$ cat src/rtl/game_flow_controller_if.sv
// Game flow bus: button and gameplay event pulses toward the controller, plus the
// registered game status it drives into the renderer.
//   slave  : the controller (consumes pulses, drives status)
//   master : the stimulus side (buttons, physics/collision block, renderer)
// Clock and reset are not part of the bus.
interface game_flow_controller_if;
    logic       frame_tick;
    logic       btn_up;
    logic       btn_down;
    logic       btn_select;
    logic       btn_back;
    logic       hit_evt;
    logic       collect_evt;
    logic       deposit_evt;
    logic [1:0] game_state;
    logic       menu_selection;
    logic [1:0] current_hp;
    logic [7:0] bank_level;
    logic [2:0] held_count;
    logic [9:0] player_height;
    logic       invuln;
    logic       round_start;
    logic       paused;

    modport slave (
        input  frame_tick, btn_up, btn_down, btn_select, btn_back,
        input  hit_evt, collect_evt, deposit_evt,
        output game_state, menu_selection, current_hp, bank_level, held_count,
        output player_height, invuln, round_start, paused
    );

    modport master (
        output frame_tick, btn_up, btn_down, btn_select, btn_back,
        output hit_evt, collect_evt, deposit_evt,
        input  game_state, menu_selection, current_hp, bank_level, held_count,
        input  player_height, invuln, round_start, paused
    );
endinterface

$ cat src/rtl/game_flow_controller.sv
// Game flow controller: owns the game FSM (START / PLAYING / INSTRUCTIONS / GAME_OVER),
// the menu highlight, lives, banked score, held-box count, player stack height and
// post-hit immunity counter. All outputs are registered.
// Ports:
//   clk  - system clock
//   rst  - asynchronous active-high reset
//   bus  - game_flow_controller_if.slave: button/event pulses in, game status out
// Optional feature macro GAME_FLOW_PAUSE_EN: btn_back toggles pause in PLAYING; while
// paused, gameplay events are ignored and the immunity counter is frozen. Without the
// macro, paused stays 0 and btn_back is ignored in PLAYING.
module game_flow_controller #(
    parameter logic [1:0] MAX_HP          = 2'd3,
    parameter logic [2:0] MAX_HELD        = 3'd4,
    parameter logic [9:0] BOX_BASE_HEIGHT = 10'd30,
    parameter logic [7:0] INVULN_FRAMES   = 8'd60
) (
    input logic              clk,
    input logic              rst,
    game_flow_controller_if.slave bus
);

    typedef enum logic [1:0] {
        StStart    = 2'b00,
        StPlaying  = 2'b01,
        StInstr    = 2'b10,
        StGameOver = 2'b11
    } state_e;

    state_e     state_q, state_d;
    logic       sel_q, sel_d;
    logic [1:0] hp_q, hp_d;
    logic [7:0] bank_q, bank_d;
    logic [2:0] held_q, held_d;
    logic [9:0] height_q, height_d;
    logic [7:0] cnt_q, cnt_d;
    logic       invuln_q, invuln_d;
    logic       round_start_q, round_start_d;
    logic       paused_q, paused_d;

    logic       active;
    logic [2:0] held_tmp;
    logic [8:0] bank_sum;

    always_comb begin
        state_d       = state_q;
        sel_d         = sel_q;
        hp_d          = hp_q;
        bank_d        = bank_q;
        held_d        = held_q;
        cnt_d         = cnt_q;
        round_start_d = 1'b0;
        paused_d      = paused_q;
        active        = 1'b1;
        held_tmp      = held_q;
        bank_sum      = {1'b0, bank_q} + {6'd0, held_q};

        unique case (state_q)
            StStart: begin
                // Conflicting up/down in one cycle leave the highlight alone.
                if (bus.btn_up && !bus.btn_down) begin
                    sel_d = 1'b0;
                end else if (bus.btn_down && !bus.btn_up) begin
                    sel_d = 1'b1;
                end
                if (bus.btn_select) begin
                    if (!sel_q) begin
                        state_d       = StPlaying;
                        hp_d          = MAX_HP;
                        bank_d        = 8'd0;
                        held_d        = 3'd0;
                        cnt_d         = 8'd0;
                        round_start_d = 1'b1;
                        paused_d      = 1'b0;
                    end else begin
                        state_d = StInstr;
                    end
                end
            end

            StInstr: begin
                if (bus.btn_select || bus.btn_back) begin
                    state_d = StStart;
                end
            end

            StGameOver: begin
                // Score and hp stay visible until the next game is started.
                if (bus.btn_select) begin
                    state_d = StStart;
                    sel_d   = 1'b0;
                end
            end

            StPlaying: begin
`ifdef GAME_FLOW_PAUSE_EN
                if (bus.btn_back) begin
                    paused_d = !paused_q;
                end
                active = !paused_q;
`else
                paused_d = 1'b0;
`endif
                if (active) begin
                    if (bus.hit_evt && (cnt_q == 8'd0)) begin
                        // Effective hit wins over collect/deposit and swallows frame_tick.
                        hp_d   = hp_q - 2'd1;
                        held_d = 3'd0;
                        if (hp_d == 2'd0) begin
                            state_d  = StGameOver;
                            cnt_d    = 8'd0;
                            paused_d = 1'b0;
                        end else begin
                            cnt_d = INVULN_FRAMES;
                        end
                    end else begin
                        // Deposit first, then collect into the emptied hands.
                        if (bus.deposit_evt) begin
                            bank_d   = bank_sum[8] ? 8'hff : bank_sum[7:0];
                            held_tmp = 3'd0;
                        end
                        if (bus.collect_evt && (held_tmp < MAX_HELD)) begin
                            held_tmp = held_tmp + 3'd1;
                        end
                        held_d = held_tmp;
                        if (bus.frame_tick && (cnt_q != 8'd0)) begin
                            cnt_d = cnt_q - 8'd1;
                        end
                    end
                end
            end

            default: state_d = StStart;
        endcase

        height_d = BOX_BASE_HEIGHT * ({7'd0, held_d} + 10'd1);
        invuln_d = (cnt_d != 8'd0);
    end

    always_ff @(posedge clk or posedge rst) begin
        if (rst) begin
            state_q       <= StStart;
            sel_q         <= 1'b0;
            hp_q          <= MAX_HP;
            bank_q        <= 8'd0;
            held_q        <= 3'd0;
            height_q      <= BOX_BASE_HEIGHT;
            cnt_q         <= 8'd0;
            invuln_q      <= 1'b0;
            round_start_q <= 1'b0;
            paused_q      <= 1'b0;
        end else begin
            state_q       <= state_d;
            sel_q         <= sel_d;
            hp_q          <= hp_d;
            bank_q        <= bank_d;
            held_q        <= held_d;
            height_q      <= height_d;
            cnt_q         <= cnt_d;
            invuln_q      <= invuln_d;
            round_start_q <= round_start_d;
            paused_q      <= paused_d;
        end
    end

    assign bus.game_state     = state_q;
    assign bus.menu_selection = sel_q;
    assign bus.current_hp     = hp_q;
    assign bus.bank_level     = bank_q;
    assign bus.held_count     = held_q;
    assign bus.player_height  = height_q;
    assign bus.invuln         = invuln_q;
    assign bus.round_start    = round_start_q;
    assign bus.paused         = paused_q;

endmodule
$ cat src/flat_wrapper.sv
// flat-port wrapper written by rule: the top's interface ports become plain ports
module game_flow_controller_flat 
#(
    parameter logic [1:0] MAX_HP          = 2'd3,
    parameter logic [2:0] MAX_HELD        = 3'd4,
    parameter logic [9:0] BOX_BASE_HEIGHT = 10'd30,
    parameter logic [7:0] INVULN_FRAMES   = 8'd60
)
  (clk, rst, bus_frame_tick, bus_btn_up, bus_btn_down, bus_btn_select, bus_btn_back, bus_hit_evt, bus_collect_evt, bus_deposit_evt, bus_game_state, bus_menu_selection, bus_current_hp, bus_bank_level, bus_held_count, bus_player_height, bus_invuln, bus_round_start, bus_paused);
  game_flow_controller_if bus_i ();
  input logic clk;
  input logic rst;
  input wire logic [$bits(bus_i.frame_tick)-1:0] bus_frame_tick;
  input wire logic [$bits(bus_i.btn_up)-1:0] bus_btn_up;
  input wire logic [$bits(bus_i.btn_down)-1:0] bus_btn_down;
  input wire logic [$bits(bus_i.btn_select)-1:0] bus_btn_select;
  input wire logic [$bits(bus_i.btn_back)-1:0] bus_btn_back;
  input wire logic [$bits(bus_i.hit_evt)-1:0] bus_hit_evt;
  input wire logic [$bits(bus_i.collect_evt)-1:0] bus_collect_evt;
  input wire logic [$bits(bus_i.deposit_evt)-1:0] bus_deposit_evt;
  output wire logic [$bits(bus_i.game_state)-1:0] bus_game_state;
  output wire logic [$bits(bus_i.menu_selection)-1:0] bus_menu_selection;
  output wire logic [$bits(bus_i.current_hp)-1:0] bus_current_hp;
  output wire logic [$bits(bus_i.bank_level)-1:0] bus_bank_level;
  output wire logic [$bits(bus_i.held_count)-1:0] bus_held_count;
  output wire logic [$bits(bus_i.player_height)-1:0] bus_player_height;
  output wire logic [$bits(bus_i.invuln)-1:0] bus_invuln;
  output wire logic [$bits(bus_i.round_start)-1:0] bus_round_start;
  output wire logic [$bits(bus_i.paused)-1:0] bus_paused;
  assign bus_i.frame_tick = bus_frame_tick;
  assign bus_i.btn_up = bus_btn_up;
  assign bus_i.btn_down = bus_btn_down;
  assign bus_i.btn_select = bus_btn_select;
  assign bus_i.btn_back = bus_btn_back;
  assign bus_i.hit_evt = bus_hit_evt;
  assign bus_i.collect_evt = bus_collect_evt;
  assign bus_i.deposit_evt = bus_deposit_evt;
  assign bus_game_state = bus_i.game_state;
  assign bus_menu_selection = bus_i.menu_selection;
  assign bus_current_hp = bus_i.current_hp;
  assign bus_bank_level = bus_i.bank_level;
  assign bus_held_count = bus_i.held_count;
  assign bus_player_height = bus_i.player_height;
  assign bus_invuln = bus_i.invuln;
  assign bus_round_start = bus_i.round_start;
  assign bus_paused = bus_i.paused;
  game_flow_controller #(.MAX_HP(MAX_HP), .MAX_HELD(MAX_HELD), .BOX_BASE_HEIGHT(BOX_BASE_HEIGHT), .INVULN_FRAMES(INVULN_FRAMES)) u_core (.clk(clk), .rst(rst), .bus(bus_i));
endmodule
$ cat config.mk
export PLATFORM = asap7
export DESIGN_NAME = game_flow_controller_flat
export DESIGN_NICKNAME = d
export VERILOG_FILES = /design/src/rtl/game_flow_controller_if.sv /design/src/rtl/game_flow_controller.sv /design/src/flat_wrapper.sv
export SDC_FILE = /design/constraint.sdc
export NUM_CORES = 1
export LEC_CHECK = 0
export BUFFER_PORTS_ARGS = -buffer_cell BUFx2_ASAP7_75t_R
export CAP_MARGIN = 40
export CORE_MARGIN = 1
export CORE_UTILIZATION = 30
export CORNER = TC
export DETAILED_ROUTE_END_ITERATION = 10
export GPL_TIMING_DRIVEN = 0
export MAX_ROUTING_LAYER = M5
export PLACE_DENSITY_LB_ADDON = 0.3
export SETUP_SLACK_MARGIN = 20.0
export SLEW_MARGIN = 25
export SYNTH_ARGS = -nofsm -noshare
export SYNTH_HDL_FRONTEND = slang
export SYNTH_SLANG_ARGS = --single-unit
$ cat constraint.sdc
# times in ps, capacitances in fF
create_clock -name clk -period 460 [get_ports clk]
set_input_delay 46 -clock clk [delete_from_list [all_inputs] [get_ports clk]]
set_output_delay 46 -clock clk [all_outputs]
set_load 1 [all_outputs]
### Yosys cells after proc, flatten, opt, wreduce, memory -nomap -nowiden

Index checks and enable logic that the tools add are counted.

* register bits: 36
* output and inout port bits: 29
* logic and storage cells: 90

* $add $sub $neg: 5
* $mul: 1
* magnitude comparators: 1
* eq/ne operators: 12
* multiplexer cells: 41
* reductions and logical operators: 20

Operators with widths (number)
* 8-bit 2-to-1 mux: 9
* 8-bit one-hot mux with 2 select lines: 2
* 3-bit 2-to-1 mux: 7
* 2-bit 2-to-1 mux: 9
* 8-bit nonzero test: 2
* 4-bit by 10-bit multiplier with 9-bit output (first input constant): 1
* 2-bit != test (second input constant): 5
* 5-bit AND reduction: 2
* 8-bit by 3-bit adder with 9-bit output: 1
* 8-bit logical NOT: 1
* 1-bit 2-to-1 mux: 8
* 2-bit one-hot mux with 4 select lines: 1
* 8-bit by 1-bit subtractor with 8-bit output (second input constant): 1
* 6-bit 2-to-1 mux: 1
* 2-bit by 1-bit != test with 1-bit output (second input constant): 3
* 3-bit one-hot mux with 2 select lines: 1
* 3-bit AND reduction: 2
* 1-bit logical AND: 5
* 3-bit by 1-bit adder with 4-bit output (second input constant): 1
* 2-bit equality test (second input constant): 2
* 2-bit logical NOT: 2
* 1-bit one-hot mux with 2 select lines: 2
* 2-bit one-hot mux with 2 select lines: 1
* 4-bit AND reduction: 1
* 8 further kinds: 10

### Logic depth before layout (Yosys ltp)

* depth after elaboration: 11
* depth in mapped cells: 10
* mapped depth without buffers: 10

### Worst setup path before layout

OpenSTA, ideal clock, no wires.

* kind: flip-flop to flip-flop
* from: reg u_core.held_q[0] (netlist: u_core.bus.held_count[0])
* to: reg u_core.bank_q[3] (netlist: u_core.bus.bank_level[3])
* library setup time: 21.7 ps
* arrival time: 325.0 ps
* slack: 113.4 ps
* cell stages (with the launch flop): 11
* path buffers: 0
* path through: DFFASRHQNx1 OR2x2 FAx1 INVx1 FAx1 INVx1 OR3x1 OR3x1 NOR2x1 AO21x1 AO32x1

* longest elaborated chain between the ends: 5

Ends and longest elaborated chain
* start, declared: line game_flow_controller.sv:33 `logic [2:0] held_q, held_d;`
* start signal, assigned: line game_flow_controller.sv:156 `held_q <= held_d;`
* 8-bit by 3-bit adder with 9-bit output: line game_flow_controller.sv:55 `bank_sum = {1'b0, bank_q} + {6'd0, held_q};`
* 8-bit 2-to-1 mux: line game_flow_controller.sv:118 `bank_d = bank_sum[8] ? 8'hff : bank_sum[7:0];`
* 8-bit 2-to-1 mux: line game_flow_controller.sv:117 `if (bus.deposit_evt) begin`
* 8-bit 2-to-1 mux: line game_flow_controller.sv:104 `if (bus.hit_evt && (cnt_q == 8'd0)) begin`
* 8-bit one-hot mux with 2 select lines: line game_flow_controller.sv:57 `unique case (state_q)`
* end signal, assigned: line game_flow_controller.sv:155 `bank_q <= bank_d;`
* end, declared: line game_flow_controller.sv:32 `logic [7:0] bank_q, bank_d;`

Every way passes these cells. The select of a mux whose other input is x is not followed.
A chain may end at the register's enable or synchronous reset.

### Worst setup path in the final report

* from: reg u_core.held_q[0] (netlist: u_core.bus.held_count[0])
* to: reg u_core.bank_q[0] (netlist: u_core.bus.bank_level[0])

The elaborated chain is that of the path after synthesis.

==> impl_metrics.py <==
metrics = {
    "global_routing": {
        "grt_pass1_wl_um": 855,
        "grt_overflow": 0,
        "first_global_vias": 1796,
        "grt_use_total_pct": 6.847,
        "grt_max_degree": 30,
    },
    "clock_tree": {
        "cts_resized": 0,
        "cts-hold-fix-buffers": 0,
        "cts_max_path_buffers": 2,
        "post-cts-setup-buffers": 0,
        "cts_tree": "built",
        "ctsHtreeMaxLevel": 2,
        "numCtsBuffers": 5,
        "clkSinkCount": 29,
        "insertion_delay_ps": 49,
        "path_clk_slew_ps": 28,
        "cts_root_buffer": "BUFx2",
    },
    "drt": {
        "drtPass1Iterations": 4,
        "via_per_inst": 5.844,
        "wirelength_um": 525,
        "drt_iter0_markers": 46,
        "wl_m2_um": 221,
        "avgRoutedWirePerCell_um": 1.544,
        "wl_m4_um": 36,
        "wl_m3_um": 245,
        "antenna_left": 0,
        "vias": 1987,
        "drc": 0,
    },
    "floorplanning": {
        "die_h_um": 11.33,
        "core_area_um2": 85.26,
        "start_util_pct": 30.61,
        "fp.dieW_um": 11.33,
        "num_io_pins": 39,
        "die-area_um2": 128.3,
        "placementRows": 34,
    },
    "layout": {
        "area_growth_pct": 24.58,
        "fin_nets": 284,
        "drive_above_1_share_pct": 31.99,
        "final_cell_mix": "50 x BUFx2, 32 x INVx1, 30 x TIEHIx1, 29 x DFFASRHQNx1, 26 x AO21x1",
        "multi_input_area_um2": 12.31,
        "fillers": 460,
        "antenna_cells": 0,
        "layoutNonFillerInstCount": 340,
        "final_common_cell": "BUFx2",
        "final_util_pct": 38.13,
        "regArea_um2": 10.99,
    },
    "timing": {
        "max_freq_mhz": 2709,
        "finalSetupTns_ps": 0,
        "rsz0062_at_grt": "no",
        "worst_slew_pin_slew_ps": 136.0,
        "hold_slack_ps": 23.95,
        "period_minus_slack_ps": 369.1,
        "slew_violations": 0,
        "setup_viol": 0,
        "slew_headroom_pct": 57.51,
        "timing.final.crit_share_pct": 80.23,
        "fin_worst_skew_ps": 4.726,
        "finalHoldViolCount": 0,
    },
    "yosys": {
        "synth_seq_area_share_pct": 42.12,
        "yosys_warnings": 1,
        "syn_inst": 200,
        "yosysUniqueCellTypes": 28,
        "syn-mean-instance-area_um2": 0.1305,
        "yosys.area.top_type": "DFFASRHQNx1",
        "synthTopCellsByArea": "DFFASRHQNx1 42%, AO21x1 8.7%, INVx1 5.5%",
        "netlist_area_um2": 26.10,
        "ys_seq_elements": 29,
        "synth_top_area_share_pct": 42.12,
    },
    "power": {
        "ir_drop_mv": 2.251,
        "p_leak_uw": 0.02245,
        "power.density_mw_per_mm2": 12210,
    },
    "placement": {
        "portBuffers": 33,
        "dp_cells": 333,
        "dp_hpwl_um": 411.4,
        "place_congestion": 0.5614,
    },
    "setup_path": {
        "crit_type": "flop to flop",
        "crit_path_max_incr_delay_ps": 73,
        "slowest_stage": "DFFASRHQNx1",
        "path_cells": "OR2x2, FAx1, INVx1, FAx1, INVx1, OR3x1, OR3x1, NOR2x1, AO21x1, AO32x1",
        "worstPathMaxFanout": 6,
        "required_ps": 492,
        "worst_path_dominant_cell_family": "simple AND/OR/NAND/NOR gates",
        "worst-path-buf-inv": 2,
        "start_kind": "flop",
        "cp.arrival_ps": 401,
        "endpoint_kind": "flop",
    },
    "status": {
        "status": "finished, final reports clean",
    },
    "flow_run": {
        "drv_cap": 0,
    },
    "worst_hold_path": {
        "hp-class": "primary input to asynchronous set/reset pin",
    },
}
## worst paths after layout
| kind | from | end | slack [ps] | cells past startpoint |
|---|---|---|---|---|
| max in group asynchronous | rst | u_core.bus.player_height[3]$_DFF_PP1_ | 372 | 2 |
| hold reg to reg | u_core.bus.bank_level[6]$_DFFE_PP0P_ | u_core.bus.bank_level[6]$_DFFE_PP0P_ | 65 | 1 |
| setup / recovery | u_core.bus.held_count[0]$_DFF_PP0_ | u_core.bus.bank_level[0]$_DFFE_PP0P_ | 91 | 10 |
| min in group clk | bus_deposit_evt | u_core.bus.bank_level[3]$_DFFE_PP0P_ | 28 | 2 |
| setup reg to reg | u_core.bus.held_count[0]$_DFF_PP0_ | u_core.bus.bank_level[0]$_DFFE_PP0P_ | 91 | 10 |
| hold / removal | rst | u_core.bus.game_state[1]$_DFFE_PP0P_ | 24 | 2 |
## cell families (layout without fill, tap and decap cells)
| kind of cell | Yosys count | in the layout | synth area share, % |
|---|---|---|---|
| compound gates | 70 | 70 | 28.94 |
| fa+ha+maj | 2 | 2 | 1.564 |
| buf+inv | 49 | 89 | 10.39 |
| flops | 29 | 29 | 42.12 |
| other cells | 2 | 34 | 0.3352 |
| simple gates | 48 | 48 | 16.65 |
## state kept, by name, summed over array words and instances (netlist names)
name / count
u_core.bus.player_height: 5
u_core.bus.current_hp: 2
u_core.bus.held_count: 1
u_core.bus.round_start: 1
u_core.bus.game_state: 2
u_core.bus.menu_selection: 1
u_core.bus.invuln: 1
u_core.cnt_q: 8
u_core.bus.bank_level: 8
## cells in the mapped netlist
library cell  count
OA211x2           6
AO21x1           26
BUFx2            11
BUFx6f            1
TIELOx1           1
AND4x2            1
FAx1              2
INVx2             1
OR3x1            11
AND2x2            8
AND4x1            6
AOI211x1          4
DFFASRHQNx1      29
AND3x1            6
NAND2x1           8
BUFx3             3
AOI22x1           2
OR2x2             2
NOR2x1            5
OA22x2            1
AO21x2            1
AOI21x1           5
OAI21x1           7
INVx1            33
OR5x1             1
TIEHIx1           1
OA21x2           11
AO32x1            7
## report_power, final
| group | switching, µW | internal (µW) | leakage (µW) |
|---|---|---|---|
| registers | 26.9 | 93.5 | 0.00471 |
| logic | 118 | 114 | 0.0171 |
| clock network | 24.7 | 20.4 | 0.000648 |
| total | 169 | 228 | 0.0225 |
## worst register-to-register path, stage delays in order, from the launching register on
cell and delay, ps:
DFFASRHQNx1 73, OR2x2 32, FAx1 22, INVx1 19, FAx1 33, INVx1 19
OR3x1 40, OR3x1 41, NOR2x1 29, AO21x1 23, AO32x1 24
## layer usage
layer	global-route usage [%]	up-vias	share of wire [%]
M7	-	-	0
M6	-	0	0
M5	2.065	0	4.2
M4	1.606	22	6.9
M3	9.744	86	47
M2	12.43	1095	42
M1	-	784	-
## final cells by class
class	instances	share of cell area (%)
tap	68	6.099
timing repair buffer	33	7.399
clock buffer	7	1.883
buffer	15	3.722
tie	34	4.574
sequential	29	33.81
inverter	34	4.664
multi-input combinational	120	37.85
## per-stage QoR
stage / power, µW / worst slack [ps] / instance area [µm²]
2_1_floorplan: 309.4 / 113.4 / 27.50
3_3_place_gp: 354.0 / 93.20 / 31.89
3_5_place_dp: 354.7 / 89.47 / 31.90
4_1_cts: 399.6 / 86.36 / 32.51
5_1_grt: 414.6 / 73.30 / 32.51
6_report: 397.0 / 90.92 / 32.51
(Power assumes the default switching activity.)
